This design was run with modified .lib files in place of the original ASAP7 PDK's. Gate delays, capacitances and power were changed (see the excerpt below), so these are not the results of the original ASAP7. The PDK's .lef, .gds and wire RC files are unchanged.

## src/rtl/frame_writer.sv

```systemverilog
// Capture side of the 1-bpp frame store: thresholds streamed RGB pixels, packs 8 per byte
// (pixel p -> byte p[18:3], bit 7-p[2:0]). Optional FRAME_WRITER_DITHER_EN adds 2x2 Bayer dither.
module frame_writer #(
  parameter int unsigned H_ACTIVE  = 640,
  parameter int unsigned V_ACTIVE  = 480,
  parameter int unsigned THRESHOLD = 128
) (
  input  logic        i_vga_clk,
  input  logic        rstn,
  input  logic        i_arm,
  input  logic        i_valid,
  output logic        o_ready,
  input  logic        i_sof,
  input  logic [7:0]  i_red,
  input  logic [7:0]  i_green,
  input  logic [7:0]  i_blue,
  output logic        o_wr_en,
  output logic [15:0] o_wr_addr,
  output logic [7:0]  o_wr_data,
  input  logic        i_mem_ready,
  output logic        o_busy,
  output logic        o_frame_done,
  output logic        o_sof_err
);

  localparam logic [18:0] LastPix = 19'(H_ACTIVE * V_ACTIVE - 1);
  localparam logic [7:0]  Thresh  = 8'(THRESHOLD);

  typedef enum logic [1:0] {StIdle, StArmed, StCapture} state_e;

  state_e      state_q, state_d;
  logic [18:0] cnt_q, cnt_d, eff_cnt;
  logic [7:0]  pack_q, pack_d, eff_pack, packed_byte;
  logic        wr_en_q, wr_en_d;
  logic [15:0] wr_addr_q, wr_addr_d;
  logic [7:0]  wr_data_q, wr_data_d;
  logic        last_q, last_d, done_q, done_d, sof_err_q, sof_err_d;
  logic        xfer, take, restart, pix_bit;
  logic [9:0]  luma_sum;
  logic [7:0]  thr_eff;

  assign o_ready = !(wr_en_q && !i_mem_ready);
  assign xfer    = i_valid && o_ready;
  assign take    = xfer && ((state_q == StCapture) || (state_q == StArmed && i_sof));
  // A qualifying sof (or the first pixel out of ARMED) starts pixel 0 with an empty pack.
  assign restart  = take && i_sof && ((state_q == StArmed) || (cnt_q != '0));
  assign eff_cnt  = restart ? '0 : cnt_q;
  assign eff_pack = restart ? '0 : pack_q;

  assign luma_sum = {2'b00, i_red} + {1'b0, i_green, 1'b0} + {2'b00, i_blue};
  // (sum >> 2) >= thr is the same as sum >= thr * 4, which keeps the low bits meaningful.
  assign pix_bit  = luma_sum >= {thr_eff, 2'b00};

`ifdef FRAME_WRITER_DITHER_EN
  logic [18:0]       col_q, col_d, col_eff;
  logic              line_q, line_d, line_eff;
  logic signed [9:0] bayer, thr_s;

  always_comb begin
    col_eff  = restart ? '0 : col_q;
    line_eff = restart ? 1'b0 : line_q;
    unique case ({line_eff, col_eff[0]})
      2'b00:   bayer = -10'sd48;
      2'b01:   bayer = 10'sd16;
      2'b10:   bayer = 10'sd48;
      default: bayer = -10'sd16;
    endcase
    thr_s = $signed({2'b00, Thresh}) + bayer;
    if (thr_s < 10'sd0) begin
      thr_eff = 8'h00;
    end else if (thr_s > 10'sd255) begin
      thr_eff = 8'hFF;
    end else begin
      thr_eff = thr_s[7:0];
    end
    col_d  = col_q;
    line_d = line_q;
    if (take) begin
      if (eff_cnt == LastPix) begin
        col_d  = '0;
        line_d = 1'b0;
      end else if (col_eff == 19'(H_ACTIVE - 1)) begin
        col_d  = '0;
        line_d = ~line_eff;
      end else begin
        col_d  = col_eff + 19'd1;
        line_d = line_eff;
      end
    end
  end

  always_ff @(posedge i_vga_clk or negedge rstn) begin
    if (!rstn) begin
      col_q  <= '0;
      line_q <= 1'b0;
    end else begin
      col_q  <= col_d;
      line_q <= line_d;
    end
  end
`else
  assign thr_eff = Thresh;
`endif

  always_comb begin
    state_d     = state_q;
    cnt_d       = cnt_q;
    pack_d      = pack_q;
    wr_en_d     = wr_en_q;
    wr_addr_d   = wr_addr_q;
    wr_data_d   = wr_data_q;
    last_d      = last_q;
    done_d      = 1'b0;
    sof_err_d   = take && i_sof && (state_q == StCapture) && (cnt_q != '0);
    packed_byte = eff_pack;
    packed_byte[3'd7 - eff_cnt[2:0]] = pix_bit;

    if (wr_en_q && i_mem_ready) begin
      wr_en_d = 1'b0;
      last_d  = 1'b0;
      done_d  = last_q;
    end

    unique case (state_q)
      StIdle:             if (i_arm) state_d = StArmed;
      StArmed, StCapture: ;
      default:            state_d = StIdle;
    endcase

    if (take) begin
      if (eff_cnt[2:0] == 3'd7) begin
        wr_en_d   = 1'b1;
        wr_addr_d = eff_cnt[18:3];
        wr_data_d = packed_byte;
        last_d    = (eff_cnt == LastPix);
        pack_d    = '0;
      end else begin
        pack_d = packed_byte;
      end
      if (eff_cnt == LastPix) begin
        state_d = StIdle;
        cnt_d   = '0;
      end else begin
        state_d = StCapture;
        cnt_d   = eff_cnt + 19'd1;
      end
    end
  end

  always_ff @(posedge i_vga_clk or negedge rstn) begin
    if (!rstn) begin
      state_q   <= StIdle;
      cnt_q     <= '0;
      pack_q    <= '0;
      wr_en_q   <= 1'b0;
      wr_addr_q <= '0;
      wr_data_q <= '0;
      last_q    <= 1'b0;
      done_q    <= 1'b0;
      sof_err_q <= 1'b0;
    end else begin
      state_q   <= state_d;
      cnt_q     <= cnt_d;
      pack_q    <= pack_d;
      wr_en_q   <= wr_en_d;
      wr_addr_q <= wr_addr_d;
      wr_data_q <= wr_data_d;
      last_q    <= last_d;
      done_q    <= done_d;
      sof_err_q <= sof_err_d;
    end
  end

  assign o_wr_en      = wr_en_q;
  assign o_wr_addr    = wr_addr_q;
  assign o_wr_data    = wr_data_q;
  assign o_busy       = (state_q != StIdle);
  assign o_frame_done = done_q;
  assign o_sof_err    = sof_err_q;

endmodule

```

## config.mk

```make
export PLATFORM = asap7
export DESIGN_NAME = frame_writer
export DESIGN_NICKNAME = d
export VERILOG_FILES = /design/src/rtl/frame_writer.sv
export SDC_FILE = /design/constraint.sdc
export NUM_CORES = 1
export LEC_CHECK = 0
export ABC_AREA = 1
export BUFFER_PORTS_ARGS = -buffer_cell BUFx4_ASAP7_75t_R
export CORE_ASPECT_RATIO = 0.7
export CORE_UTILIZATION = 50
export CORNER = TC
export CTS_BUF_LIST = BUFx4_ASAP7_75t_R BUFx8_ASAP7_75t_R
export CTS_CLUSTER_SIZE = 20
export DETAILED_ROUTE_END_ITERATION = 10
export HOLD_SLACK_MARGIN = 12.0
export PLACE_DENSITY = 0.77
export REMOVE_ABC_BUFFERS = 1
export SYNTH_ARGS = -nofsm -noshare
export SYNTH_HDL_FRONTEND = slang
export SYNTH_SLANG_ARGS = --single-unit
export TC_NLDM_LIB_FILES = /design/modified/asap7sc7p5t_AO_RVT_TT_nldm_211120.lib /design/modified/asap7sc7p5t_INVBUF_RVT_TT_nldm_220122.lib /design/modified/asap7sc7p5t_OA_RVT_TT_nldm_211120.lib /design/modified/asap7sc7p5t_SIMPLE_RVT_TT_nldm_211120.lib /design/modified/asap7sc7p5t_SEQ_RVT_TT_nldm_220123.lib
```

## constraint.sdc

```tcl
# times in ps, capacitances in fF
create_clock -name i_vga_clk -period 350 [get_ports i_vga_clk]
set_input_delay 0 -clock i_vga_clk [delete_from_list [all_inputs] [get_ports i_vga_clk]]
set_output_delay 0 -clock i_vga_clk [all_outputs]
set_load 3 [all_outputs]
```

## asap7_excerpts/config.mk

```make
# Some lines of asap7/config.mk
# A value set with ?= is a default, which the design's own settings replace.
export DONT_USE_CELLS          = *x1p*_ASAP7* *xp*_ASAP7*
export DONT_USE_CELLS          += SDF* ICG*
export MIN_ROUTING_LAYER       ?= M2
export MIN_CLK_ROUTING_LAYER   ?= M4
export MAX_ROUTING_LAYER       ?= M7
```

## asap7_excerpts/tech.lef

```lef
# Some lines of asap7/lef/asap7_tech_1x_201209.lef
LAYER M1
  TYPE ROUTING ;
  DIRECTION VERTICAL ;
  PITCH 0.036 ;
  WIDTH 0.018 ;
END M1
LAYER M2
  TYPE ROUTING ;
  DIRECTION HORIZONTAL ;
  WIDTH 0.018 ;
  PITCH 0.045 0.036 ;
END M2
LAYER M3
  TYPE ROUTING ;
  DIRECTION VERTICAL ;
  PITCH 0.036 ;
  WIDTH 0.018 ;
END M3
LAYER M4
  TYPE ROUTING ;
  DIRECTION HORIZONTAL ;
  PITCH 0.048 ;
  WIDTH 0.024 ;
END M4
LAYER M5
  TYPE ROUTING ;
  DIRECTION VERTICAL ;
  PITCH 0.048 ;
  WIDTH 0.024 ;
END M5
LAYER M6
  TYPE ROUTING ;
  DIRECTION HORIZONTAL ;
  PITCH 0.064 ;
  WIDTH 0.032 ;
END M6
LAYER M7
  TYPE ROUTING ;
  DIRECTION VERTICAL ;
  PITCH 0.064 ;
  WIDTH 0.032 ;
  TYPE ROUTING ;
  DIRECTION VERTICAL ;
END M7
# Some lines of asap7/lef/asap7sc7p5t_28_R_1x_220121a.lef
SITE asap7sc7p5t
  CLASS CORE ;
  SIZE 0.054 BY 0.270 ;
END asap7sc7p5t
```

## asap7_excerpts/setRC.tcl

```tcl
# Some lines of asap7/setRC.tcl
# kohm/um and fF/um, for estimates until the routed wires are extracted.
set_layer_rc -layer M2 -resistance 4.62311E-02 -capacitance 1.84542E-01
set_layer_rc -layer M3 -resistance 3.63251E-02 -capacitance 1.53955E-01
set_layer_rc -layer M4 -resistance 2.03083E-02 -capacitance 1.89434E-01
set_layer_rc -layer M5 -resistance 1.93005E-02 -capacitance 1.71593E-01
set_layer_rc -layer M6 -resistance 1.18619E-02 -capacitance 1.76146E-01
set_layer_rc -layer M7 -resistance 1.25311E-02 -capacitance 1.47030E-01
set_wire_rc -signal -resistance 3.23151E-02 -capacitance 1.73323E-01
set_wire_rc -clock -resistance 5.13971E-02 -capacitance 1.44549E-01
```

## asap7_excerpts/modified/cells.lib

```liberty
/* modified .lib: these are not the original PDK's values */
/* Excerpt of the modified library that the flow read. Cells: for some kinds of gate, the type with
   the most total area after synthesis (run 1). It also covers part of the worst setup path after
   synthesis (run 1). Delay tables are given for some arcs of that path, cut to the rows and columns
   near its slews and loads. Of an arc's conditions, only those that set its delay on the path are
   kept. Further tables are examples, with their first few index points only. Units and nominal
   conditions, the same in each file, are given once. Everything else is left out. */
/* /design/modified/asap7sc7p5t_AO_RVT_TT_nldm_211120.lib (modified) */
library (asap7sc7p5t_AO_RVT_TT_nldm_211120) {
  delay_model : table_lookup;
  capacitive_load_unit (1,ff);
  leakage_power_unit : "1pW";
  time_unit : "1ps";
  voltage_unit : "1V";
  nom_voltage : 0.7;
  lu_table_template (delay_template_7x7_x1) {
    variable_1 : input_net_transition;
    variable_2 : total_output_net_capacitance;
  }
  power_lut_template (power_template_7x7_x1) {
    variable_1 : input_transition_time;
    variable_2 : total_output_net_capacitance;
  }
  cell (AO21x1_ASAP7_75t_R) {
    area : 0.08748;
    leakage_power () {
      value : 57.0265;
    }
    pin (Y) {
      direction : output;
      function : "(A1 * A2) + (B)";
      max_capacitance : 46.08;
      timing () {
        related_pin : "A1";
        timing_sense : positive_unate;
        timing_type : combinational;
        cell_rise (delay_template_7x7_x1) {
          index_1 ("5, 10");
          index_2 ("0.72, 1.44");
          values ( \
            "15.4822, 18.521", \
            "16.511, 19.5483" \
          );
        }
      }
      internal_power () {
        related_pin : "B";
        when : "(!A1 * !A2)";
        rise_power (power_template_7x7_x1) {
          index_1 ("5, 10, 20");
          index_2 ("0.72, 1.44");
          values ( \
            "0.120276, 0.1251", \
            "0.115325, 0.119877", \
            "0.110475, 0.114311" \
          );
        }
      }
    }
    pin (A1) {
      direction : input;
      capacitance : 0.789555;
    }
    pin (A2) {
      direction : input;
      capacitance : 0.809428;
    }
    pin (B) {
      direction : input;
      capacitance : 0.810447;
    }
  }
}
/* /design/modified/asap7sc7p5t_INVBUF_RVT_TT_nldm_220122.lib (modified) */
library (asap7sc7p5t_INVBUF_RVT_TT_nldm_211120) {
  lu_table_template (delay_template_7x7_x1) {
    variable_1 : input_net_transition;
    variable_2 : total_output_net_capacitance;
  }
  cell (BUFx3_ASAP7_75t_R) {
    area : 0.08748;
    leakage_power () {
      value : 167.802;
    }
    pin (Y) {
      direction : output;
      function : "A";
      max_capacitance : 92.16;
      timing () {
        related_pin : "A";
        timing_sense : positive_unate;
        timing_type : combinational;
        cell_fall (delay_template_7x7_x1) {
          index_1 ("10, 20, 40");
          index_2 ("5.76, 11.52");
          values ( \
            "17.9995, 22.9372", \
            "20.6999, 25.5123", \
            "25.4692, 30.4253" \
          );
        }
      }
    }
    pin (A) {
      direction : input;
      capacitance : 0.62959;
    }
  }
  cell (INVx1_ASAP7_75t_R) {
    area : 0.04374;
    leakage_power () {
      value : 31.7185;
    }
    pin (Y) {
      direction : output;
      function : "!A";
      max_capacitance : 46.08;
      timing () {
        related_pin : "A";
        timing_sense : negative_unate;
        timing_type : combinational;
        cell_rise (delay_template_7x7_x1) {
          index_1 ("40, 80, 160");
          index_2 ("1.44, 2.88, 5.76");
          values ( \
            "26.0802, 35.5775, 50.352", \
            "35.4354, 48.8133, 68.4427", \
            "48.2639, 66.8569, 94.2112" \
          );
        }
      }
    }
    pin (A) {
      direction : input;
      capacitance : 0.905095;
    }
  }
}
/* /design/modified/asap7sc7p5t_OA_RVT_TT_nldm_211120.lib (modified) */
library (asap7sc7p5t_OA_RVT_TT_nldm_211120) {
  lu_table_template (delay_template_7x7_x1) {
    variable_1 : input_net_transition;
    variable_2 : total_output_net_capacitance;
  }
  cell (OAI21x1_ASAP7_75t_R) {
    area : 0.11664;
    leakage_power () {
      value : 82.6501;
    }
    pin (Y) {
      direction : output;
      function : "(!A1 * !A2) + (!B)";
      max_capacitance : 46.08;
      timing () {
        related_pin : "A2";
        timing_sense : negative_unate;
        timing_type : combinational;
        cell_rise (delay_template_7x7_x1) {
          index_1 ("10, 20");
          index_2 ("2.88, 5.76, 11.52");
          values ( \
            "16.1466, 25.094, 42.9247", \
            "18.2849, 27.2402, 45.0437" \
          );
        }
      }
    }
    pin (A1) {
      direction : input;
      capacitance : 1.21252;
    }
    pin (A2) {
      direction : input;
      capacitance : 1.03822;
    }
    pin (B) {
      direction : input;
      capacitance : 1.36325;
    }
  }
}
/* /design/modified/asap7sc7p5t_SIMPLE_RVT_TT_nldm_211120.lib (modified) */
library (asap7sc7p5t_SIMPLE_RVT_TT_nldm_211120) {
  lu_table_template (delay_template_7x7_x1) {
    variable_1 : input_net_transition;
    variable_2 : total_output_net_capacitance;
  }
  power_lut_template (power_template_7x7_x1) {
    variable_1 : input_transition_time;
    variable_2 : total_output_net_capacitance;
  }
  cell (AND2x4_ASAP7_75t_R) {
    area : 0.1458;
    pin (Y) {
      direction : output;
      function : "(A * B)";
      max_capacitance : 184.32;
      timing () {
        related_pin : "A";
        timing_sense : positive_unate;
        timing_type : combinational;
        cell_fall (delay_template_7x7_x1) {
          index_1 ("5, 10, 20, 40");
          index_2 ("2.88, 5.76, 11.52");
          values ( \
            "19.8707, 23.0448, 28.4838", \
            "21.6697, 24.8504, 30.2912", \
            "25.4919, 28.6905, 34.103", \
            "32.389, 35.5853, 41.096" \
          );
        }
      }
    }
    pin (A) {
      direction : input;
      capacitance : 1.01259;
    }
    pin (B) {
      direction : input;
      capacitance : 0.976553;
    }
  }
  cell (AND3x1_ASAP7_75t_R) {
    area : 0.08748;
    leakage_power () {
      value : 71.5396;
    }
    pin (Y) {
      direction : output;
      function : "(A * B * C)";
      max_capacitance : 46.08;
    }
    pin (A) {
      direction : input;
      capacitance : 0.583857;
    }
    pin (B) {
      direction : input;
      capacitance : 0.547485;
    }
    pin (C) {
      direction : input;
      capacitance : 0.546767;
    }
  }
  cell (FAx1_ASAP7_75t_R) {
    area : 0.20412;
    leakage_power () {
      value : 171.873;
    }
    pin (CON) {
      direction : output;
      function : "(!A * !B) + (!A * !CI) + (!B * !CI)";
      max_capacitance : 46.08;
      timing () {
        related_pin : "A";
        timing_sense : negative_unate;
        timing_type : combinational;
        cell_rise (delay_template_7x7_x1) {
          index_1 ("5, 10");
          index_2 ("0.72, 1.44");
          values ( \
            "14.7663, 19.0979", \
            "15.9963, 20.3692" \
          );
        }
      }
    }
    pin (SN) {
      direction : output;
      function : "(A * B * !CI) + (A * !B * CI) + (!A * B * CI) + (!A * !B * !CI)";
      max_capacitance : 46.08;
    }
    pin (A) {
      direction : input;
      capacitance : 2.06446;
    }
    pin (B) {
      direction : input;
      capacitance : 2.25628;
    }
    pin (CI) {
      direction : input;
      capacitance : 1.68874;
    }
  }
  cell (NAND2x1_ASAP7_75t_R) {
    area : 0.08748;
    leakage_power () {
      value : 72.9884;
    }
    pin (Y) {
      direction : output;
      function : "(!A) + (!B)";
      max_capacitance : 46.08;
    }
    pin (A) {
      direction : input;
      capacitance : 1.51498;
    }
    pin (B) {
      direction : input;
      capacitance : 1.51521;
    }
  }
  cell (NAND2x2_ASAP7_75t_R) {
    area : 0.1458;
    pin (Y) {
      direction : output;
      function : "(!A) + (!B)";
      max_capacitance : 92.16;
      timing () {
        related_pin : "A";
        timing_sense : negative_unate;
        timing_type : combinational;
        cell_rise (delay_template_7x7_x1) {
          index_1 ("10, 20, 40");
          index_2 ("1.44, 2.88, 5.76");
          values ( \
            "11.5214, 14.3964, 20.0544", \
            "15.0203, 17.9424, 23.5545", \
            "20.3428, 24.2721, 30.8027" \
          );
        }
      }
    }
    pin (A) {
      direction : input;
      capacitance : 2.94074;
    }
    pin (B) {
      direction : input;
      capacitance : 3.12047;
    }
  }
  cell (NOR2x1_ASAP7_75t_R) {
    area : 0.08748;
    leakage_power () {
      value : 67.2915;
    }
    pin (Y) {
      direction : output;
      function : "(!A * !B)";
      max_capacitance : 46.08;
      timing () {
        related_pin : "B";
        timing_sense : negative_unate;
        timing_type : combinational;
        cell_fall (delay_template_7x7_x1) {
          index_1 ("20, 40, 80");
          index_2 ("1.44, 2.88");
          values ( \
            "14.5374, 19.4697", \
            "19.1829, 25.6802", \
            "25.4413, 34.4023" \
          );
        }
      }
      internal_power () {
        related_pin : "B";
        rise_power (power_template_7x7_x1) {
          index_1 ("5, 10, 20");
          index_2 ("0.72, 1.44");
          values ( \
            "0.207554, 0.211621", \
            "0.200973, 0.207232", \
            "0.196455, 0.199791" \
          );
        }
      }
    }
    pin (A) {
      direction : input;
      capacitance : 1.15156;
    }
    pin (B) {
      direction : input;
      capacitance : 1.16976;
    }
  }
  cell (OR3x1_ASAP7_75t_R) {
    area : 0.08748;
    leakage_power () {
      value : 81.9928;
    }
    pin (Y) {
      direction : output;
      function : "(A) + (B) + (C)";
      max_capacitance : 46.08;
      timing () {
        related_pin : "A";
        timing_sense : positive_unate;
        timing_type : combinational;
        cell_rise (delay_template_7x7_x1) {
          index_1 ("5, 10, 20");
          index_2 ("0.72, 1.44");
          values ( \
            "17.4292, 21.4382", \
            "19.6243, 23.6257", \
            "23.3906, 27.4017" \
          );
        }
      }
    }
    pin (A) {
      direction : input;
      capacitance : 0.875433;
    }
    pin (B) {
      direction : input;
      capacitance : 0.818532;
    }
    pin (C) {
      direction : input;
      capacitance : 0.818955;
    }
  }
  cell (TIEHIx1_ASAP7_75t_R) {
    area : 0.04374;
    leakage_power () {
      value : 0.675161;
    }
    pin (H) {
      direction : output;
      function : "1";
    }
  }
  cell (XOR2x1_ASAP7_75t_R) {
    area : 0.17496;
    pin (Y) {
      direction : output;
      function : "(A * !B) + (!A * B)";
      max_capacitance : 46.08;
      timing () {
        related_pin : "A";
        timing_sense : positive_unate;
        timing_type : combinational;
        when : "!B";
        cell_rise (delay_template_7x7_x1) {
          index_1 ("20, 40, 80");
          index_2 ("0.72, 1.44");
          values ( \
            "27.2003, 30.9643", \
            "32.9467, 36.7069", \
            "40.7741, 44.5078" \
          );
        }
      }
    }
    pin (A) {
      direction : input;
      capacitance : 1.83799;
    }
    pin (B) {
      direction : input;
      capacitance : 1.84232;
    }
  }
  cell (XOR2x2_ASAP7_75t_R) {
    area : 0.16038;
    leakage_power () {
      value : 131.612;
    }
    pin (Y) {
      direction : output;
      function : "(A * !B) + (!A * B)";
      max_capacitance : 92.16;
    }
    pin (A) {
      direction : input;
      capacitance : 1.11421;
    }
    pin (B) {
      direction : input;
      capacitance : 1.17616;
    }
  }
}
/* /design/modified/asap7sc7p5t_SEQ_RVT_TT_nldm_220123.lib (modified) */
library (asap7sc7p5t_SEQ_RVT_TT_nldm_220123) {
  lu_table_template (delay_template_7x7) {
    variable_1 : input_net_transition;
    variable_2 : total_output_net_capacitance;
  }
  power_lut_template (passive_power_template_7x1) {
    variable_1 : input_transition_time;
  }
  cell (DFFASRHQNx1_ASAP7_75t_R) {
    area : 0.37908;
    leakage_power () {
      value : 138.506;
    }
    pin (QN) {
      direction : output;
      function : "IQN";
      max_capacitance : 46.08;
      timing () {
        related_pin : "CLK";
        timing_sense : non_unate;
        timing_type : rising_edge;
        cell_fall (delay_template_7x7) {
          index_1 ("5, 10, 20");
          index_2 ("1.44, 2.88, 5.76, 11.52");
          values ( \
            "65.109, 75.282, 90.3227, 114.531", \
            "67.0408, 77.2188, 92.2594, 116.473", \
            "70.8029, 80.9829, 96.0262, 120.242" \
          );
        }
      }
    }
    pin (CLK) {
      direction : input;
      capacitance : 0.615656;
      internal_power () {
        when : "(!D * !RESETN * !SETN * !QN)";
        rise_power (passive_power_template_7x1) {
          index_1 ("5, 10, 20");
          values ( \
            "0.451254, 0.446343, 0.438095" \
          );
        }
      }
    }
    pin (D) {
      direction : input;
      capacitance : 0.747033;
    }
    pin (RESETN) {
      direction : input;
      capacitance : 0.983921;
    }
    pin (SETN) {
      direction : input;
      capacitance : 1.43567;
    }
    ff (IQN,IQNN) {
      clear : "!SETN";
      clocked_on : "CLK";
      next_state : "!D";
      preset : "!RESETN";
    }
  }
}
```

# results with the modified .lib
Word level (Yosys, flattened, before mapping)
Index checks and enable logic that the tools add are counted.
{"block": "word_totals", "wordCells": 60, "reg_bits": 57, "input_bits": 30}
{"block": "op_classes", "eq_ne": 6, "muxes": 18, "n_lt_le_gt_ge": 3, "n_reduce_logical": 20, "n_addsub": 4}
{"op": "19-bit 2-to-1 mux", "count": 2}
{"op": "19-bit by 1-bit adder with 19-bit output (second input constant)", "count": 1}
{"op": "19-bit equality test (second input constant)", "count": 1}
{"op": "19-bit nonzero test", "count": 1}
{"op": "8-bit 2-to-1 mux", "count": 2}
{"op": "10-bit by 8-bit adder with 10-bit output", "count": 1}
{"op": "8-bit by 9-bit adder with 10-bit output", "count": 1}
{"op": "10-bit greater-or-equal comparator (second input constant)", "count": 1}
{"op": "1-bit logical AND", "count": 10}
{"op": "8-bit bitwise mux", "count": 1}
{"op": "1-bit 2-to-1 mux", "count": 8}
{"op": "2-bit 2-to-1 mux", "count": 3}
{"op": "3-bit by 4-bit < comparator with 1-bit output (second input constant)", "count": 1}
{"op": "2-bit case mux with 2 select lines", "count": 1}
{"op": "2-bit AND reduction", "count": 2}
{"op": "1-bit demux with 3-bit select", "count": 1}
{"op": "3-bit equality test (second input constant)", "count": 1}
{"op": "3-bit by 1-bit greater-or-equal comparator with 1-bit output (second input constant)", "count": 1}
{"op": "3-bit inequality test (second input constant)", "count": 1}
{"op": "3-bit subtractor (first input constant)", "count": 1}
{"op": "2-bit by 1-bit equality test with 1-bit output (second input constant)", "count": 1}
{"op": "2-bit equality test (second input constant)", "count": 1}
{"op": "1-bit logical NOT", "count": 2}
{"op": "2-bit logical NOT", "count": 1}
{"op": "4 further kinds", "count": 5}

Depth between registers and ports, before layout
Gate-level depths: netlist (run 1).
{"block": "depth", "word_depth": 15, "mapped_depth": 14, "ltp_nobuf": 13}

Worst setup path before layout (run 1)
No wires, ideal clock.
{"block": "synth_timing", "path_type": "reg2reg", "from": "register cnt_q[3]", "to": "register cnt_q[17]", "path_stages_with_launch": 13, "t_arrival_ps": 352.5, "required_ps": 318.4, "synth_period_minus_slack_ps": 384.0, "setup_slack_ps": -34.0, "cell_sequence": "DFFASRHQNx1 > INVx1 > NOR3x1 > NAND2x1 > NOR3x1 > BUFx3 > OAI21x1 > NOR2x1 > AND2x4 > NAND2x2 > INVx2 > NAND2x1 > XOR2x1"}
{"block": "synth_between", "elab_chain_cells": 6, "word_cells_on_any_way": 7, "cone_classes": "add/sub: 1; eq/ne: 1; mux: 2; reduce/logical: 3"}
{"element": "from (decl)", "line_no": "32", "source": "logic [18:0] cnt_q, cnt_d, eff_cnt;"}
{"element": "from (signal assigned)", "line_no": "163", "source": "cnt_q <= cnt_d;"}
{"element": "19-bit nonzero test", "line_no": "46", "source": "assign restart = take && i_sof && ((state_q == StArmed) || (cnt_q != '0));"}
{"element": "1-bit logical OR", "line_no": "46"}
{"element": "1-bit logical AND", "line_no": "46"}
{"element": "19-bit 2-to-1 mux (*)", "line_no": "47", "source": "assign eff_cnt = restart ? '0 : cnt_q;"}
{"element": "19-bit by 1-bit adder with 19-bit output / 19-bit equality test (equally long branches)", "line_no": "145, 140"}
{"element": "19-bit 2-to-1 mux (*)", "line_no": "140", "source": "if (eff_cnt == LastPix) begin"}
Mark *: on every way between the ends. The rest lies on a longest branch, timed or not.
A chain may end at the register's enable or synchronous reset.

Worst setup path after layout (run 1)
{"block": "layout_timing", "from": "register state_q[0]", "to": "register cnt_q[14]"}
{"block": "layout_between", "elab_chain_cells": 9, "word_cells_on_any_way": 12, "cone_classes": "add/sub: 1; eq/ne: 3; mux: 2; reduce/logical: 6"}
{"element": "from (decl)", "line_no": "31", "source": "state_e state_q, state_d;"}
{"element": "from (signal assigned)", "line_no": "152", "source": "state_q <= StIdle;"}
{"element": "from (signal assigned)", "line_no": "162", "source": "state_q <= state_d;"}
{"element": "2-bit by 1-bit equality test with 1-bit output", "line_no": "44, 46"}
{"element": "1-bit logical AND", "line_no": "44", "source": "assign take = xfer && ((state_q == StCapture) || (state_q == StArmed && i_sof));"}
{"element": "1-bit logical OR", "line_no": "44"}
{"element": "1-bit logical AND", "line_no": "44"}
{"element": "1-bit logical AND (2 in series)", "line_no": "46"}
{"element": "19-bit 2-to-1 mux", "line_no": "47"}
{"element": "19-bit by 1-bit adder with 19-bit output / 19-bit equality test (equally long branches)", "line_no": "145, 140"}
{"element": "19-bit 2-to-1 mux", "line_no": "140"}
Several ways; a longest one is shown, not always the timed one.

The excerpt's cells in the synthesized netlist (run 1)
{"lib_cell": "DFFASRHQNx1", "count": 56, "total_area_um2": 21.228}
{"lib_cell": "AO21x1", "count": 39, "total_area_um2": 3.412}
{"lib_cell": "NOR2x1", "count": 37, "total_area_um2": 3.237}
{"lib_cell": "INVx1", "count": 71, "total_area_um2": 3.106}
{"lib_cell": "AND3x1", "count": 32, "total_area_um2": 2.799}
{"lib_cell": "OAI21x1", "count": 21, "total_area_um2": 2.449}
{"lib_cell": "NAND2x1", "count": 27, "total_area_um2": 2.362}
{"lib_cell": "FAx1", "count": 7, "total_area_um2": 1.429}
{"lib_cell": "XOR2x2", "count": 6, "total_area_um2": 0.962}
{"lib_cell": "BUFx3", "count": 7, "total_area_um2": 0.612}
{"lib_cell": "AND2x4", "count": 2, "total_area_um2": 0.292}
{"lib_cell": "NAND2x2", "count": 2, "total_area_um2": 0.292}
{"lib_cell": "OR3x1", "count": 2, "total_area_um2": 0.175}
{"lib_cell": "XOR2x1", "count": 1, "total_area_um2": 0.175}
{"lib_cell": "TIEHIx1", "count": 1, "total_area_um2": 0.044}
{"lib_cell": "other types (27)", "count": 92, "total_area_um2": 10.775}
{"lib_cell": "all cells", "count": 403, "total_area_um2": 53.348}

Worst setup path after synthesis (run 1), arc by arc
No wires, ideal clock.
{"block": "synth_launch", "path_type": "reg2reg", "launch_clk_at_ps": 0.0}
{"lib_cell": "DFFASRHQNx1", "arc": "CLK to QN", "edges": "rise to fall", "input_transition_ps": 0.0, "load_fF": 3.74, "cell_delay_ps": 77.9, "t_out_ps": 77.9}
{"lib_cell": "INVx1", "arc": "A to Y", "edges": "fall to rise", "input_transition_ps": 48.9, "load_fF": 2.22, "cell_delay_ps": 33.8, "t_out_ps": 111.6}
{"lib_cell": "NOR3x1", "arc": "B to Y", "edges": "rise to fall", "input_transition_ps": 39.6, "load_fF": 1.46, "cell_delay_ps": 23.4, "t_out_ps": 135.0}
{"lib_cell": "NAND2x1", "arc": "A to Y", "edges": "fall to rise", "input_transition_ps": 24.4, "load_fF": 1.88, "cell_delay_ps": 21.2, "t_out_ps": 156.2}
{"lib_cell": "NOR3x1", "arc": "C to Y", "edges": "rise to fall", "input_transition_ps": 25.0, "load_fF": 3.87, "cell_delay_ps": 28.9, "t_out_ps": 185.1}
{"lib_cell": "BUFx3", "arc": "A to Y", "edges": "fall to fall", "input_transition_ps": 37.3, "load_fF": 9.37, "cell_delay_ps": 27.9, "t_out_ps": 213.0}
{"lib_cell": "OAI21x1", "arc": "A2 to Y", "edges": "fall to rise", "input_transition_ps": 19.1, "load_fF": 3.14, "cell_delay_ps": 18.9, "t_out_ps": 231.9}
{"lib_cell": "NOR2x1", "arc": "B to Y", "edges": "rise to fall", "input_transition_ps": 28.2, "load_fF": 1.53, "cell_delay_ps": 16.8, "t_out_ps": 248.7}
{"lib_cell": "AND2x4", "arc": "A to Y", "edges": "fall to fall", "input_transition_ps": 17.3, "load_fF": 5.73, "cell_delay_ps": 27.6, "t_out_ps": 276.3}
{"lib_cell": "NAND2x2", "arc": "A to Y", "edges": "fall to rise", "input_transition_ps": 14.9, "load_fF": 3.85, "cell_delay_ps": 18.0, "t_out_ps": 294.3}
{"lib_cell": "INVx2", "arc": "A to Y", "edges": "rise to fall", "input_transition_ps": 23.5, "load_fF": 1.46, "cell_delay_ps": 12.8, "t_out_ps": 307.1}
{"lib_cell": "NAND2x1", "arc": "A to Y", "edges": "fall to rise", "input_transition_ps": 13.3, "load_fF": 1.84, "cell_delay_ps": 17.2, "t_out_ps": 324.4}
{"lib_cell": "XOR2x1", "arc": "A to Y", "edges": "rise to rise", "input_transition_ps": 22.6, "load_fF": 0.75, "cell_delay_ps": 28.1, "t_out_ps": 352.5}
{"block": "synth_capture", "t_arrival_ps": 352.5, "required_ps": 318.4, "setup_slack_ps": -34.0}

# results with the modified .lib
==> results of run 1 <==
==> cell type report <==
cell class                      instances  area share, %
Clock inverter                          2          0.173
Tie cell                               56           3.23
Clock buffer                            6          0.807
Timing Repair Buffer                  179           23.2
Sequential cell                        56           28.0
Tap cell                               62           2.38
Inverter                               79           4.92
Multi-Input combinational cell        249           37.4
==> worst paths after layout <==
| path | startpoint | slack, ps | to |
|---|---|---|---|
| max reg2reg | state_q[0]$_DFFE_PN0P_ | -13 | cnt_q[14]$_DFFE_PN0P_ |
| max | state_q[0]$_DFFE_PN0P_ | -13 | cnt_q[14]$_DFFE_PN0P_ |
| max in group asynchronous | rstn | 283 | o_wr_addr[2]$_DFFE_PN0P_ |
| min in group i_vga_clk | i_mem_ready | 14 | o_wr_en$_DFF_PN0_ |
| min reg2reg | pack_q[1]$_DFFE_PN0P_ | 62 | pack_q[1]$_DFFE_PN0P_ |
| min | rstn | 10 | o_wr_en$_DFF_PN0_ |
==> power by group through the flow <==
stage,registers [mW],clock network (mW),logic [mW]
floorplan,0.408,0,0.351
global placement,0.383,0,0.593
detailed placement,0.384,0,0.597
CTS,0.376,0.124,0.628
global route,0.378,0.129,0.696
finish,0.376,0.123,0.676
==> metrics by stage <==
stage | instance area, µm² | hold slack (ps)
CTS | 72.3 | 14.9
global placement | 69.2 | 18.3
finish | 75.9 | 9.75
detailed placement | 69.2 | 17.9
floorplan | 54.0 | -23.7
global route | 75.9 | 15.8
==> worst register-to-register path, delay by kind of cell (launching register included) <==
family,cells,stage delay (ps)
buf+inv,5,84
compound gates,1,12
flops,1,66
simple gates,7,141
xor+xnor,1,43
==> registers in the layout, indices dropped and copies added (netlist names) <==
register	flops
o_wr_en	1
o_frame_done	1
o_wr_data	8
state_q	2
last_q	1
o_sof_err	1
cnt_q	19
o_wr_addr	16
pack_q	7
==> layer usage <==
layer / vias to the layer above / GRT usage, % / routed length (µm)
M4: 44 / 2.48 / 158
M2: 2419 / 24.7 / 478
M1: 1663 / - / -
M7: - / 0 / 0
M5: 0 / 2.04 / 32
M6: 0 / 0 / 0
M3: 316 / 18.6 / 599
==> timing repair <==
| item | in CTS | in global routing |
|---|---|---|
| hold buffers | 15 | 0 |
| endpoints found under the hold margin | 64 | 0 |
| pin swaps | 22 | 32 |
| gates cloned | 1 | 2 |
| setup buffers | 4 | 20 |
| gates resized for setup | 15 | 37 |
| endpoints found under the setup margin | 31 | 41 |
==> layout by cell type (no fill, tap or decap), types with 2 or more instances in the layout <==
cell / synthesis / final
AND2x2_ASAP7_75t_R: 16 / 11
AND2x4_ASAP7_75t_R: 2 / 7
AND3x1_ASAP7_75t_R: 32 / 29
AND3x4_ASAP7_75t_R: 1 / 5
AND4x1_ASAP7_75t_R: 2 / 2
AO21x1_ASAP7_75t_R: 39 / 39
AO22x1_ASAP7_75t_R: 4 / 4
AOI21x1_ASAP7_75t_R: 5 / 5
BUFx2_ASAP7_75t_R: 8 / 15
BUFx3_ASAP7_75t_R: 7 / 86
BUFx4_ASAP7_75t_R: 0 / 64
BUFx6f_ASAP7_75t_R: 1 / 19
DFFASRHQNx1_ASAP7_75t_R: 56 / 56
FAx1_ASAP7_75t_R: 7 / 7
INVx1_ASAP7_75t_R: 71 / 70
INVx2_ASAP7_75t_R: 3 / 5
INVx3_ASAP7_75t_R: 3 / 2
INVx4_ASAP7_75t_R: 2 / 3
NAND2x1_ASAP7_75t_R: 27 / 21
NAND2x2_ASAP7_75t_R: 2 / 8
NAND3x1_ASAP7_75t_R: 2 / 2
NOR2x1_ASAP7_75t_R: 37 / 27
NOR2x2_ASAP7_75t_R: 3 / 13
NOR3x1_ASAP7_75t_R: 4 / 4
OA211x2_ASAP7_75t_R: 5 / 5
OA21x2_ASAP7_75t_R: 8 / 8
OA22x2_ASAP7_75t_R: 5 / 5
OAI21x1_ASAP7_75t_R: 21 / 21
OAI22x1_ASAP7_75t_R: 9 / 9
OR3x1_ASAP7_75t_R: 2 / 2
TIEHIx1_ASAP7_75t_R: 1 / 56
XNOR2x2_ASAP7_75t_R: 2 / 2
XOR2x2_ASAP7_75t_R: 6 / 6
==> cells by family (layout without fill, tap and decap cells) <==
logic type      after synthesis  in the layout
simple gates                134            134
flops                        56             56
other cells                   1             56
buf+inv                      97            266
xor+xnor                      9              9
compound gates               99             99
fa+ha+maj                     7              7
==> impl_results.html, run 1 <==
<table>
<tr><th>Metric</th><th>Value</th></tr>
<tr><th colspan="2">CTS</th></tr>
<tr><td>Clock transition at path regs</td><td>about 29 ps</td></tr>
<tr><td>CTS tree</td><td>built</td></tr>
<tr><td>Total clock sinks</td><td>56</td></tr>
<tr><td>CTS H-Tree Depth</td><td>2</td></tr>
<tr><td>Maximum number of buffers from clock root to sink</td><td>2</td></tr>
<tr><td>Master cell of the clock root buffer</td><td>BUFx4_ASAP7_75t_R</td></tr>
<tr><td>Clock latency of the later-clocked register in the worst-skew pair</td><td>between 40 and 50 ps</td></tr>
<tr><td>Inserted Clock Buffers</td><td>5</td></tr>
<tr><th colspan="2">Global routing</th></tr>
<tr><td>Via count of the first global-routing pass</td><td>4072</td></tr>
<tr><td>Overall overflow remaining after global route</td><td>0</td></tr>
<tr><td>Global-route wire length before repair</td><td>between 1500 and 2000 µm</td></tr>
<tr><td>Overall global routing resource usage</td><td>roughly a tenth</td></tr>
<tr><td>Pin count of the biggest net entering global routing</td><td>57</td></tr>
<tr><th colspan="2">Synth</th></tr>
<tr><td>Syn_area_per_cell</td><td>between 0.1 and 0.15 µm²</td></tr>
<tr><td>Simple-gate share of the synthesized area</td><td>approximately 24%</td></tr>
<tr><td>Flops &amp; latches, synth</td><td>56</td></tr>
<tr><td>FFs w/ async S/R, synth</td><td>100%</td></tr>
<tr><td>Synth area leader</td><td>DFFASRHQNx1_ASAP7_75t_R</td></tr>
<tr><td>Cell area after synthesis</td><td>53.3 µm²</td></tr>
<tr><td>Adder-Cell Fraction of Synth Area</td><td>between 2 and 3%</td></tr>
<tr><td>Compound-cell area share of the yosys netlist</td><td>about 20%</td></tr>
<tr><td>Number of warnings issued by yosys</td><td>1</td></tr>
<tr><td>Most frequently used cell type in the post-synthesis netlist</td><td>INVx1_ASAP7_75t_R</td></tr>
<tr><td>Synth top cells by count</td><td>71 x INVx1_ASAP7_75t_R, 56 x DFFASRHQNx1_ASAP7_75t_R, 39 x AO21x1_ASAP7_75t_R</td></tr>
<tr><td>Sequential element share of the synthesized area</td><td>about two fifths</td></tr>
<tr><td>Top flip-flop cell by instance count after synthesis</td><td>DFFASRHQNx1_ASAP7_75t_R</td></tr>
<tr><td>Largest family of logic cells by synthesized area</td><td>simple AND/OR/NAND/NOR gates</td></tr>
<tr><td>Netlist cell types</td><td>42</td></tr>
<tr><td>Fraction of synthesized cell area taken by the top area cell type</td><td>approximately two fifths</td></tr>
<tr><td>Largest cells by area after synthesis</td><td>DFFASRHQNx1_ASAP7_75t_R 40%, AO21x1_ASAP7_75t_R 6.4%, NOR2x1_ASAP7_75t_R 6.1%</td></tr>
<tr><td>Xor and xnor fraction of the mapped netlist area</td><td>2.73%</td></tr>
<tr><td>Number of instances in the synthesized netlist</td><td>between 400 and 500</td></tr>
<tr><th colspan="2">Layout</th></tr>
<tr><td>Proportion of layout cells with a drive suffix above 1</td><td>~43%</td></tr>
<tr><td>Area added between synthesis and finish</td><td>42.3%</td></tr>
<tr><td>Filler cell count</td><td>about 500</td></tr>
<tr><td>Antenna fix cells</td><td>0</td></tr>
<tr><td>Net count, final</td><td>approximately 660</td></tr>
<tr><td>Layout Cells excl Fill</td><td>689</td></tr>
<tr><td>Area of combinational cells with multiple inputs</td><td>about 28 µm²</td></tr>
<tr><td>Final Core Density</td><td>73.6%</td></tr>
<tr><td>Combined flip-flop and latch cell area</td><td>roughly 21 µm²</td></tr>
<tr><th colspan="2">Setup path</th></tr>
<tr><td>Required time worst endpoint</td><td>around 380 ps</td></tr>
<tr><td>Cell family with most CP delay</td><td>simple AND/OR/NAND/NOR gates</td></tr>
<tr><td>Data arrival time of the critical path</td><td>between 300 and 400 ps</td></tr>
<tr><td>Stage delay of the slowest cell on the critical path</td><td>between 60 and 70 ps</td></tr>
<tr><td>Dominant cell type by count on the critical path</td><td>INVx4_ASAP7_75t_R</td></tr>
<tr><td>Crit. path cell count</td><td>14</td></tr>
<tr><td>Nature of the critical path endpoint</td><td>register</td></tr>
<tr><td>Critical path buffer and inverter count</td><td>5</td></tr>
<tr><td>Cell at the slowest stage of the critical path</td><td>DFFASRHQNx1_ASAP7_75t_R</td></tr>
<tr><td>Worst Reg2Reg Path Length in Cells</td><td>14</td></tr>
<tr><td>Ordered cell list for the critical path</td><td>BUFx3 &gt; INVx4 &gt; NOR2x2 &gt; INVx3 &gt; NAND2x2 &gt; AND3x4 &gt; INVx4 &gt; BUFx6f &gt; OAI21x1 &gt; NOR2x1 &gt; AND2x2 &gt; AND3x1 &gt; NAND2x1 &gt; XOR2x2</td></tr>
<tr><td>Category of the critical setup timing path</td><td>register to register</td></tr>
<tr><td>Biggest fanout along the worst timing path</td><td>6</td></tr>
<tr><td>Crit start category</td><td>register</td></tr>
<tr><th colspan="2">Pwr</th></tr>
<tr><td>Sequential Power Share</td><td>between 30% and 40%</td></tr>
<tr><td>Combinational group share of total power</td><td>~58%</td></tr>
<tr><td>Total power consumption of the routed design</td><td>1.17 mW</td></tr>
<tr><td>Fraction of power consumed by the clock network</td><td>10.5%</td></tr>
<tr><td>Switching part of the total</td><td>36.1%</td></tr>
<tr><td>Switching power</td><td>~0.42 mW</td></tr>
<tr><td>Internal Dissipation</td><td>0.750 mW</td></tr>
<tr><td>Leakage component of the power</td><td>51.6 nW</td></tr>
<tr><td>Pwr Density</td><td>between 15000 and 20000 nW/µm²</td></tr>
<tr><td>Largest vdd supply drop</td><td>5.53 mV</td></tr>
<tr><th colspan="2">Placed design</th></tr>
<tr><td>Setup slack after placement</td><td>-11.7 ps</td></tr>
<tr><td>Placed Cells</td><td>640</td></tr>
<tr><td>Detailed placement HPWL</td><td>~930 µm</td></tr>
<tr><td>Port buffer count</td><td>58</td></tr>
<tr><td>GPL Wtd Cong</td><td>0.595</td></tr>
<tr><th colspan="2">Route</th></tr>
<tr><td>Vias/cell</td><td>between 6 and 7</td></tr>
<tr><td>DRC viols</td><td>0</td></tr>
<tr><td>Vias after detailed routing</td><td>between 4000 and 5000</td></tr>
<tr><td>Post-detailed-route count of antenna-violating nets</td><td>0</td></tr>
<tr><td>Iteration-0 DRC Markers</td><td>76</td></tr>
<tr><td>Final routed wire length divided by cell count</td><td>between 1.5 and 2 µm</td></tr>
<tr><td>First-pass DRT Iterations</td><td>4</td></tr>
<tr><td>WL final</td><td>~1300 µm</td></tr>
<tr><th colspan="2">Floorplan</th></tr>
<tr><td>I/O Pins</td><td>59</td></tr>
<tr><td>Height of the die</td><td>around 11 µm</td></tr>
<tr><td>Area of the placeable core</td><td>a little over 100 µm²</td></tr>
<tr><td>DIE WIDTH</td><td>14.3 µm</td></tr>
<tr><td>Die area</td><td>153 µm²</td></tr>
<tr><td>Std-Cell Rows</td><td>31</td></tr>
<tr><td>Initial Util</td><td>51.8%</td></tr>
<tr><th colspan="2">Run status</th></tr>
<tr><td>Status</td><td>finished, violations left</td></tr>
<tr><td>Violations in the final reports</td><td>negative setup slack</td></tr>
<tr><th colspan="2">Timing</th></tr>
<tr><td>Share of the cycle needed by the critical path after routing</td><td>104%</td></tr>
<tr><td>Worst Setup Slack, final</td><td>-13.3 ps</td></tr>
<tr><td>Setup skew after layout</td><td>about 5.4 ps</td></tr>
<tr><td>Setup repair after global routing missed its margin</td><td>true</td></tr>
<tr><td>Count of endpoints failing hold in the final timing report</td><td>0</td></tr>
<tr><td>Max-slew headroom at the worst pin</td><td>between 20% and 30%</td></tr>
<tr><td>Number of max-slew violations in the final report</td><td>0</td></tr>
<tr><td>Final count of negative-setup-slack endpoints</td><td>36</td></tr>
<tr><td>Setup total negative slack</td><td>-267 ps</td></tr>
<tr><td>Measured slew at the worst slew-check pin</td><td>between 200 and 250 ps</td></tr>
<tr><td>Timing-limited maximum frequency</td><td>about 2.8 GHz</td></tr>
<tr><td>Post-layout minimum cycle time</td><td>about 360 ps</td></tr>
<tr><th colspan="2">Job</th></tr>
<tr><td>Max-cap check violation count</td><td>0</td></tr>
<tr><th colspan="2">Hold path</th></tr>
<tr><td>Class of the most critical hold timing path</td><td>primary input to async pin</td></tr>
</table>
No activity file was read; power rests on OpenSTA's default activity.
==> run 2: changes to the inputs <==
--- a/config.mk
+++ b/config.mk
@@ -8,6 +8,7 @@
 export ABC_AREA = 1
 export BUFFER_PORTS_ARGS = -buffer_cell BUFx4_ASAP7_75t_R
 export CORE_ASPECT_RATIO = 0.7
+export CORE_MARGIN = 2
 export CORE_UTILIZATION = 50
 export CORNER = TC
 export CTS_BUF_LIST = BUFx4_ASAP7_75t_R BUFx8_ASAP7_75t_R
# results with the modified .lib
==> impl_results.html, run 2 (synthesized netlist as in run 1, its figures left out) <==
<table>
<tr><th>Metric</th><th>Value</th></tr>
<tr><th colspan="2">Setup path</th></tr>
<tr><td>Nature of the critical path endpoint</td><td>register</td></tr>
<tr><td>Worst Reg2Reg Path Length in Cells</td><td>16</td></tr>
<tr><td>Required time worst endpoint</td><td>between 300 and 400 ps</td></tr>
<tr><td>Biggest fanout along the worst timing path</td><td>8</td></tr>
<tr><td>Category of the critical setup timing path</td><td>register to register</td></tr>
<tr><td>Ordered cell list for the critical path</td><td>BUFx3 &gt; INVx4 &gt; BUFx3 &gt; NAND2x2 &gt; NAND2x2 &gt; AND3x4 &gt; INVx4 &gt; BUFx6f &gt; OAI21x1 &gt; NOR2x1 &gt; BUFx3 &gt; NAND2x1 &gt; NOR2x1 &gt; AND3x1 &gt; NOR2x1 &gt; OAI21x1</td></tr>
<tr><td>Cell at the slowest stage of the critical path</td><td>DFFASRHQNx1_ASAP7_75t_R</td></tr>
<tr><td>Crit start category</td><td>register</td></tr>
<tr><td>Stage delay of the slowest cell on the critical path</td><td>around 65 ps</td></tr>
<tr><td>Data arrival time of the critical path</td><td>slightly below 400 ps</td></tr>
<tr><th colspan="2">Run status</th></tr>
<tr><td>Violations in the final reports</td><td>negative setup slack</td></tr>
<tr><td>Status</td><td>finished, violations left</td></tr>
<tr><th colspan="2">CTS</th></tr>
<tr><td>Clock latency of the later-clocked register in the worst-skew pair</td><td>~46 ps</td></tr>
<tr><td>CTS H-Tree Depth</td><td>2</td></tr>
<tr><td>Maximum number of buffers from clock root to sink</td><td>2</td></tr>
<tr><td>Master cell of the clock root buffer</td><td>BUFx4_ASAP7_75t_R</td></tr>
<tr><td>CTS tree</td><td>built</td></tr>
<tr><td>Inserted Clock Buffers</td><td>5</td></tr>
<tr><td>Clock transition at path regs</td><td>between 20 and 30 ps</td></tr>
<tr><td>Total clock sinks</td><td>56</td></tr>
<tr><th colspan="2">Global routing</th></tr>
<tr><td>Via count of the first global-routing pass</td><td>around 4100</td></tr>
<tr><td>Overall overflow remaining after global route</td><td>0</td></tr>
<tr><td>Pin count of the biggest net entering global routing</td><td>between 50 and 60</td></tr>
<tr><td>Overall global routing resource usage</td><td>between 7 and 8%</td></tr>
<tr><td>Global-route wire length before repair</td><td>2040 µm</td></tr>
<tr><th colspan="2">Layout</th></tr>
<tr><td>Most frequent cells in the layout</td><td>90 x BUFx3_ASAP7_75t_R, 71 x INVx1_ASAP7_75t_R, 63 x BUFx4_ASAP7_75t_R</td></tr>
<tr><td>Net count, final</td><td>about 670</td></tr>
<tr><td>Area added between synthesis and finish</td><td>43.5%</td></tr>
<tr><td>Largest register by flop count</td><td>cnt_q</td></tr>
<tr><td>Proportion of layout cells with a drive suffix above 1</td><td>about 43%</td></tr>
<tr><td>Antenna fix cells</td><td>0</td></tr>
<tr><td>Largest register FFs</td><td>19</td></tr>
<tr><td>Most common cell after layout, fill and taps aside</td><td>BUFx3_ASAP7_75t_R</td></tr>
<tr><th colspan="2">Route</th></tr>
<tr><td>WL final</td><td>~1400 µm</td></tr>
<tr><td>Final routed wire length divided by cell count</td><td>roughly 2.0 µm</td></tr>
<tr><td>Vias after detailed routing</td><td>approximately 4600</td></tr>
<tr><td>Post-detailed-route count of antenna-violating nets</td><td>0</td></tr>
<tr><td>First-pass DRT Iterations</td><td>3</td></tr>
<tr><td>DRC viols</td><td>0</td></tr>
<tr><td>Vias/cell</td><td>6.56</td></tr>
<tr><td>Iteration-0 DRC Markers</td><td>85</td></tr>
<tr><th colspan="2">Timing</th></tr>
<tr><td>Post-layout minimum cycle time</td><td>~370 ps</td></tr>
<tr><td>Setup skew after layout</td><td>4.67 ps</td></tr>
<tr><td>Setup repair after global routing missed its margin</td><td>true</td></tr>
<tr><td>Worst Setup Slack, final</td><td>-19.8 ps</td></tr>
<tr><td>Final count of negative-setup-slack endpoints</td><td>34</td></tr>
<tr><td>Count of endpoints failing hold in the final timing report</td><td>0</td></tr>
<tr><td>Hold slack final</td><td>around 12 ps</td></tr>
<tr><td>Measured slew at the worst slew-check pin</td><td>roughly 280 ps</td></tr>
<tr><td>Timing-limited maximum frequency</td><td>between 2 and 3 GHz</td></tr>
<tr><td>Max-slew headroom at the worst pin</td><td>between 10% and 20%</td></tr>
<tr><td>Number of max-slew violations in the final report</td><td>0</td></tr>
<tr><td>Share of the cycle needed by the critical path after routing</td><td>106%</td></tr>
<tr><th colspan="2">Pwr</th></tr>
<tr><td>Leakage component of the power</td><td>52.9 nW</td></tr>
<tr><td>Largest vdd supply drop</td><td>approximately 5.7 mV</td></tr>
<tr><td>Pwr Density</td><td>roughly 16000 nW/µm²</td></tr>
<tr><td>Total power consumption of the routed design</td><td>1.20 mW</td></tr>
<tr><th colspan="2">Hold path</th></tr>
<tr><td>Class of the most critical hold timing path</td><td>primary input to async pin</td></tr>
<tr><th colspan="2">Floorplan</th></tr>
<tr><td>Die area</td><td>207 µm²</td></tr>
<tr><td>Height of the die</td><td>12.6 µm</td></tr>
<tr><td>Initial Util</td><td>approximately half</td></tr>
<tr><td>Std-Cell Rows</td><td>31</td></tr>
<tr><td>I/O Pins</td><td>a little under 60</td></tr>
<tr><td>Area of the placeable core</td><td>103 µm²</td></tr>
<tr><td>DIE WIDTH</td><td>between 15 and 20 µm</td></tr>
<tr><th colspan="2">Placed design</th></tr>
<tr><td>GPL Wtd Cong</td><td>slightly below 0.6</td></tr>
<tr><td>Port buffer count</td><td>between 50 and 60</td></tr>
<tr><td>Detailed placement HPWL</td><td>1010 µm</td></tr>
<tr><th colspan="2">Job</th></tr>
<tr><td>Max-cap check violation count</td><td>0</td></tr>
</table>
## run 2: cell count changes in the layout (fill, tap and decap cells not counted), sizes merged
cell	change
INV	+1
BUF	+8
## run 2: worst paths after layout
kind                                   startpoint                endpoint  slack (ps)
min reg2reg                 pack_q[4]$_DFFE_PN0P_   pack_q[4]$_DFFE_PN0P_          61
max reg2reg                state_q[0]$_DFFE_PN0P_   cnt_q[18]$_DFFE_PN0P_         -20
min in group i_vga_clk                i_mem_ready       o_wr_en$_DFF_PN0_          17
max in group asynchronous                    rstn   cnt_q[16]$_DFFE_PN0P_         258
min                                          rstn  o_frame_done$_DFF_PN0_          12
max                        state_q[0]$_DFFE_PN0P_   cnt_q[18]$_DFFE_PN0P_         -20
## run 2: per-stage QoR
stage                     setup TNS [ps]  setup slack, ps  instance area, µm²  instances  utilization (%)
after floorplan                    -5436             -150                54.0        440                -
after global placement             -31.6            -6.99                69.4        642             67.6
after detailed placement           -78.1            -11.4                69.4        642             67.6
after CTS                          -76.0            -11.2                73.4        677             71.6
after global routing                -433            -25.6                76.6        698             74.6
final                               -175            -19.8                76.6        698             74.6
## run 2: routing by layer
metal	track usage, %	wire (µm)
M2	18.3	506
M3	13.8	627
M4	2.28	191
M5	1.96	48
M6	0	0
M7	0	0
## run 2: final cells by class
cell class	instances	area, µm²
fill	470	26.0
tie	56	2.45
multi-input combinational	249	28.2
inverter	79	3.73
tap	62	1.81
sequential	56	21.2
timing repair buffer	188	18.5
clock buffer	5	0.510
clock inverter	3	0.160
## run 2: report_power, final
group | switching (mW) | leakage, nW | internal, mW
combinational | 0.328 | 48.3 | 0.383
sequential | 0.0300 | 4.04 | 0.346
clock | 0.0726 | 0.569 | 0.0417
total | 0.430 | 52.9 | 0.771
## run 2: worst max-delay path, delay by kind of cell, from the launching register on
| kind | cells | cell delay, ps |
|---|---|---|
| simple gates | 8 | 155 |
| buf+inv | 6 | 99 |
| flops | 1 | 65 |
| compound gates | 2 | 25 |
## run 2: timing repair
item | in CTS | in global routing
gates resized for setup | 22 | 33
pin swaps | 31 | 31
hold endpoints to repair | 64 | 3
hold buffers | 15 | 1
endpoints found under the setup margin | 21 | 47
setup buffers | 11 | 17
cloned | 1 | 3
==> run 3: changes to the inputs <==
--- a/config.mk
+++ b/config.mk
@@ -5,7 +5,6 @@
 export SDC_FILE = /design/constraint.sdc
 export NUM_CORES = 1
 export LEC_CHECK = 0
-export ABC_AREA = 1
 export BUFFER_PORTS_ARGS = -buffer_cell BUFx4_ASAP7_75t_R
 export CORE_ASPECT_RATIO = 0.7
 export CORE_MARGIN = 2
@@ -15,7 +14,7 @@
 export CTS_CLUSTER_SIZE = 20
 export DETAILED_ROUTE_END_ITERATION = 10
 export HOLD_SLACK_MARGIN = 12.0
-export PLACE_DENSITY = 0.77
+export PLACE_DENSITY = 0.78
 export REMOVE_ABC_BUFFERS = 1
 export SYNTH_ARGS = -nofsm -noshare
 export SYNTH_HDL_FRONTEND = slang
# results with the modified .lib
==> impl_results.html, run 3 <==
<table>
<tr><th>Metric</th><th>Value</th></tr>
<tr><th colspan="2">Setup path</th></tr>
<tr><td>Crit start category</td><td>register</td></tr>
<tr><td>Worst Reg2Reg Path Length in Cells</td><td>6</td></tr>
<tr><td>Register-to-register setup slack</td><td>-16 ps</td></tr>
<tr><td>R2R Path Start</td><td>cnt_q[2]$_DFFE_PN0P_</td></tr>
<tr><td>Nature of the critical path endpoint</td><td>register</td></tr>
<tr><td>R2r endpoint</td><td>cnt_q[14]$_DFFE_PN0P_</td></tr>
<tr><td>Startpoint of the worst setup timing path</td><td>cnt_q[2]$_DFFE_PN0P_</td></tr>
<tr><td>Category of the critical setup timing path</td><td>register to register</td></tr>
<tr><td>Biggest fanout along the worst timing path</td><td>4</td></tr>
<tr><td>Data arrival time of the critical path</td><td>between 300 and 400 ps</td></tr>
<tr><td>Required time worst endpoint</td><td>roughly 380 ps</td></tr>
<tr><th colspan="2">CTS</th></tr>
<tr><td>Master cell of the clock root buffer</td><td>BUFx4_ASAP7_75t_R</td></tr>
<tr><td>Clock latency of the later-clocked register in the worst-skew pair</td><td>approximately 46 ps</td></tr>
<tr><td>Inserted Clock Buffers</td><td>5</td></tr>
<tr><td>Maximum number of buffers from clock root to sink</td><td>2</td></tr>
<tr><td>CTS H-Tree Depth</td><td>2</td></tr>
<tr><td>Clock transition at path regs</td><td>between 20 and 30 ps</td></tr>
<tr><td>CTS tree</td><td>built</td></tr>
<tr><td>Total clock sinks</td><td>56</td></tr>
<tr><th colspan="2">Timing</th></tr>
<tr><td>Share of the cycle needed by the critical path after routing</td><td>105%</td></tr>
<tr><td>Worst Setup Slack, final</td><td>-16.0 ps</td></tr>
<tr><td>Hold slack final</td><td>between 10 and 15 ps</td></tr>
<tr><td>Setup total negative slack</td><td>-53.2 ps</td></tr>
<tr><td>Final count of negative-setup-slack endpoints</td><td>5</td></tr>
<tr><td>Number of max-slew violations in the final report</td><td>0</td></tr>
<tr><td>Setup skew after layout</td><td>between 4 and 5 ps</td></tr>
<tr><td>Count of endpoints failing hold in the final timing report</td><td>0</td></tr>
<tr><td>Post-layout minimum cycle time</td><td>approximately 370 ps</td></tr>
<tr><td>Timing-limited maximum frequency</td><td>around 2.7 GHz</td></tr>
<tr><td>Setup repair after global routing missed its margin</td><td>true</td></tr>
<tr><td>Measured slew at the worst slew-check pin</td><td>241 ps</td></tr>
<tr><td>Max-slew headroom at the worst pin</td><td>between 20% and 30%</td></tr>
<tr><th colspan="2">Global routing</th></tr>
<tr><td>Via count of the first global-routing pass</td><td>~3600</td></tr>
<tr><td>Pin count of the biggest net entering global routing</td><td>57</td></tr>
<tr><td>Overall global routing resource usage</td><td>under 10%</td></tr>
<tr><td>Global-route wire length before repair</td><td>between 1500 and 2000 µm</td></tr>
<tr><td>Overall overflow remaining after global route</td><td>0</td></tr>
<tr><th colspan="2">Route</th></tr>
<tr><td>WL final</td><td>roughly 1100 µm</td></tr>
<tr><td>Final routed wire length divided by cell count</td><td>1.83 µm</td></tr>
<tr><td>First-pass DRT Iterations</td><td>4</td></tr>
<tr><td>Iteration-0 DRC Markers</td><td>95</td></tr>
<tr><td>Vias/cell</td><td>about 6.6</td></tr>
<tr><td>Vias after detailed routing</td><td>about 4000</td></tr>
<tr><td>Post-detailed-route count of antenna-violating nets</td><td>0</td></tr>
<tr><td>DRC viols</td><td>0</td></tr>
<tr><th colspan="2">Pwr</th></tr>
<tr><td>Sequential Power Share</td><td>a little over a third</td></tr>
<tr><td>Internal Dissipation</td><td>0.753 mW</td></tr>
<tr><td>Pwr Density</td><td>~17000 nW/µm²</td></tr>
<tr><td>Fraction of power consumed by the clock network</td><td>roughly 11%</td></tr>
<tr><td>Switching power</td><td>approximately 0.35 mW</td></tr>
<tr><td>Switching part of the total</td><td>a little under a third</td></tr>
<tr><td>Leakage component of the power</td><td>41.3 nW</td></tr>
<tr><td>Largest vdd supply drop</td><td>4.49 mV</td></tr>
<tr><td>Combinational group share of total power</td><td>a little over half</td></tr>
<tr><th colspan="2">Layout</th></tr>
<tr><td>Proportion of layout cells with a drive suffix above 1</td><td>about two fifths</td></tr>
<tr><td>Antenna fix cells</td><td>0</td></tr>
<tr><td>Most frequent cells in the layout</td><td>64 x BUFx4_ASAP7_75t_R, 64 x BUFx3_ASAP7_75t_R, 62 x INVx1_ASAP7_75t_R</td></tr>
<tr><td>Post-route cell area</td><td>around 66 µm²</td></tr>
<tr><td>Largest register by flop count</td><td>cnt_q</td></tr>
<tr><td>Largest register FFs</td><td>19</td></tr>
<tr><td>Area added between synthesis and finish</td><td>31.9%</td></tr>
<tr><td>Net count, final</td><td>a little under 600</td></tr>
<tr><td>Final Core Density</td><td>between 60% and 70%</td></tr>
<tr><th colspan="2">Placed design</th></tr>
<tr><td>Placed cell area</td><td>approximately 63 µm²</td></tr>
<tr><td>GPL Wtd Cong</td><td>between 0.6 and 0.7</td></tr>
<tr><td>Detailed placement HPWL</td><td>a little over 800 µm</td></tr>
<tr><td>Port buffer count</td><td>58</td></tr>
<tr><th colspan="2">Hold path</th></tr>
<tr><td>Class of the most critical hold timing path</td><td>primary input to async pin</td></tr>
<tr><th colspan="2">Run status</th></tr>
<tr><td>Violations in the final reports</td><td>negative setup slack</td></tr>
<tr><td>Status</td><td>finished, violations left</td></tr>
<tr><th colspan="2">Synth</th></tr>
<tr><td>Fraction of synthesized cell area taken by the top area cell type</td><td>between 40% and 50%</td></tr>
<tr><td>Netlist cell types</td><td>38</td></tr>
<tr><td>Cell area after synthesis</td><td>approximately 50 µm²</td></tr>
<tr><td>Synth top cells by count</td><td>62 x INVx1_ASAP7_75t_R, 56 x DFFASRHQNx1_ASAP7_75t_R, 29 x OA21x2_ASAP7_75t_R</td></tr>
<tr><td>Synth area leader</td><td>DFFASRHQNx1_ASAP7_75t_R</td></tr>
<tr><td>Syn_area_per_cell</td><td>between 0.1 and 0.15 µm²</td></tr>
<tr><td>Top flip-flop cell by instance count after synthesis</td><td>DFFASRHQNx1_ASAP7_75t_R</td></tr>
<tr><td>FFs w/ async S/R, synth</td><td>100%</td></tr>
<tr><td>Number of instances in the synthesized netlist</td><td>roughly 370</td></tr>
<tr><td>Number of warnings issued by yosys</td><td>1</td></tr>
<tr><td>Most frequently used cell type in the post-synthesis netlist</td><td>INVx1_ASAP7_75t_R</td></tr>
<tr><td>Sequential element share of the synthesized area</td><td>42.1%</td></tr>
<tr><td>Largest cells by area after synthesis</td><td>DFFASRHQNx1_ASAP7_75t_R 42%, OA21x2_ASAP7_75t_R 5.9%, INVx1_ASAP7_75t_R 5.4%</td></tr>
<tr><td>Flops &amp; latches, synth</td><td>56</td></tr>
<tr><th colspan="2">Floorplan</th></tr>
<tr><td>Area of the placeable core</td><td>roughly 97 µm²</td></tr>
<tr><td>Die area</td><td>198 µm²</td></tr>
<tr><td>Initial Util</td><td>a little over half</td></tr>
<tr><td>Std-Cell Rows</td><td>30</td></tr>
<tr><td>I/O Pins</td><td>59</td></tr>
<tr><td>Height of the die</td><td>about 12 µm</td></tr>
<tr><td>DIE WIDTH</td><td>roughly 16 µm</td></tr>
<tr><th colspan="2">Job</th></tr>
<tr><td>Max-cap check violation count</td><td>0</td></tr>
</table>
[run 3: changes by cell type after synthesis, moves of 6 or more]
cell and delta:
NOR2x1_ASAP7_75t_R -25, BUFx3_ASAP7_75t_R -6, OR4x1_ASAP7_75t_R +9, OAI21x1_ASAP7_75t_R -11
AND3x1_ASAP7_75t_R -20, OR5x1_ASAP7_75t_R +11, OR2x2_ASAP7_75t_R +8, OR3x1_ASAP7_75t_R +11
INVx1_ASAP7_75t_R -9, BUFx2_ASAP7_75t_R +13, AO21x1_ASAP7_75t_R -19, OA21x2_ASAP7_75t_R +21
[run 3: power groups by stage]
stage / clock [mW] / sequential [mW] / combinational (mW)
3_5_place_dp: 0 / 0.411 / 0.550
3_3_place_gp: 0 / 0.410 / 0.547
6_report: 0.121 / 0.403 / 0.582
4_1_cts: 0.123 / 0.403 / 0.568
2_1_floorplan: 0 / 0.438 / 0.326
5_1_grt: 0.129 / 0.406 / 0.603
[run 3: worst max-delay path, cell delays in order (launching register included)]
cell	delay (ps)
DFFASRHQNx1_ASAP7_75t_R	75
AND3x4_ASAP7_75t_R	33
AND4x2_ASAP7_75t_R	41
AOI21x1_ASAP7_75t_R	18
OR4x2_ASAP7_75t_R	63
OR5x1_ASAP7_75t_R	69
XOR2x2_ASAP7_75t_R	48
[run 3: metal layers]
metal	track usage, %	wire length (µm)	vias up
M7	0	0	-
M3	12.3	490	289
M2	15.8	414	2171
M4	2.88	156	45
M1	-	-	1504
M6	0	0	0
M5	1.97	44	0
[run 3: cell families after synthesis]
kind of cell | count (synthesis) | synth area share (%)
buffers and inverters | 89 | 9.99
flip-flops | 56 | 42.1
XOR/XNOR | 9 | 2.89
adder cells (fa/ha/maj) | 10 | 3.62
AND/OR/NAND/NOR | 114 | 21.8
other | 1 | 0.0868
AO/OA/AOI/OAI | 88 | 19.5
[run 3: how the worst max path moves through the flow]
stage / endpoint / slack (ps) / cells past startpoint
detailed placement: cnt_q[14]$_DFFE_PN0P_ / -20 / 6
CTS: cnt_q[14]$_DFFE_PN0P_ / -12 / 6
floorplan: cnt_q[17]$_DFFE_PN0P_ / -211 / 6
global placement: cnt_q[14]$_DFFE_PN0P_ / -14 / 6
global route: cnt_q[14]$_DFFE_PN0P_ / -22 / 6
finish: cnt_q[14]$_DFFE_PN0P_ / -16 / 6
[run 3: area by class of cell]
class | count | area, µm²
Clock buffer | 6 | 0.612
Sequential cell | 56 | 21.2
Timing Repair Buffer | 141 | 13.5
Clock inverter | 2 | 0.131
Multi-Input combinational cell | 221 | 24.1
Tap cell | 60 | 1.75
Tie cell | 56 | 2.45
Inverter | 62 | 2.71
Fill cell | 503 | 30.2
[run 3: what timing repair did]
item / 4_1_cts / 5_1_grt
pin swaps: 18 / 22
hold buffers: 13 / 0
setup buffers: 5 / 6
endpoints found under the setup margin: 13 / 16
resized for setup: 2 / 5
endpoints found under the hold margin: 62 / 0
[run 3: stage by stage]
step / power [mW] / setup slack (ps) / instances
after floorplan: 0.765 / -211 / 395
after global placement: 0.957 / -14.2 / 572
after detailed placement: 0.961 / -20.4 / 572
after CTS: 1.09 / -11.6 / 598
after global routing: 1.14 / -22.0 / 604
final: 1.11 / -16.0 / 604
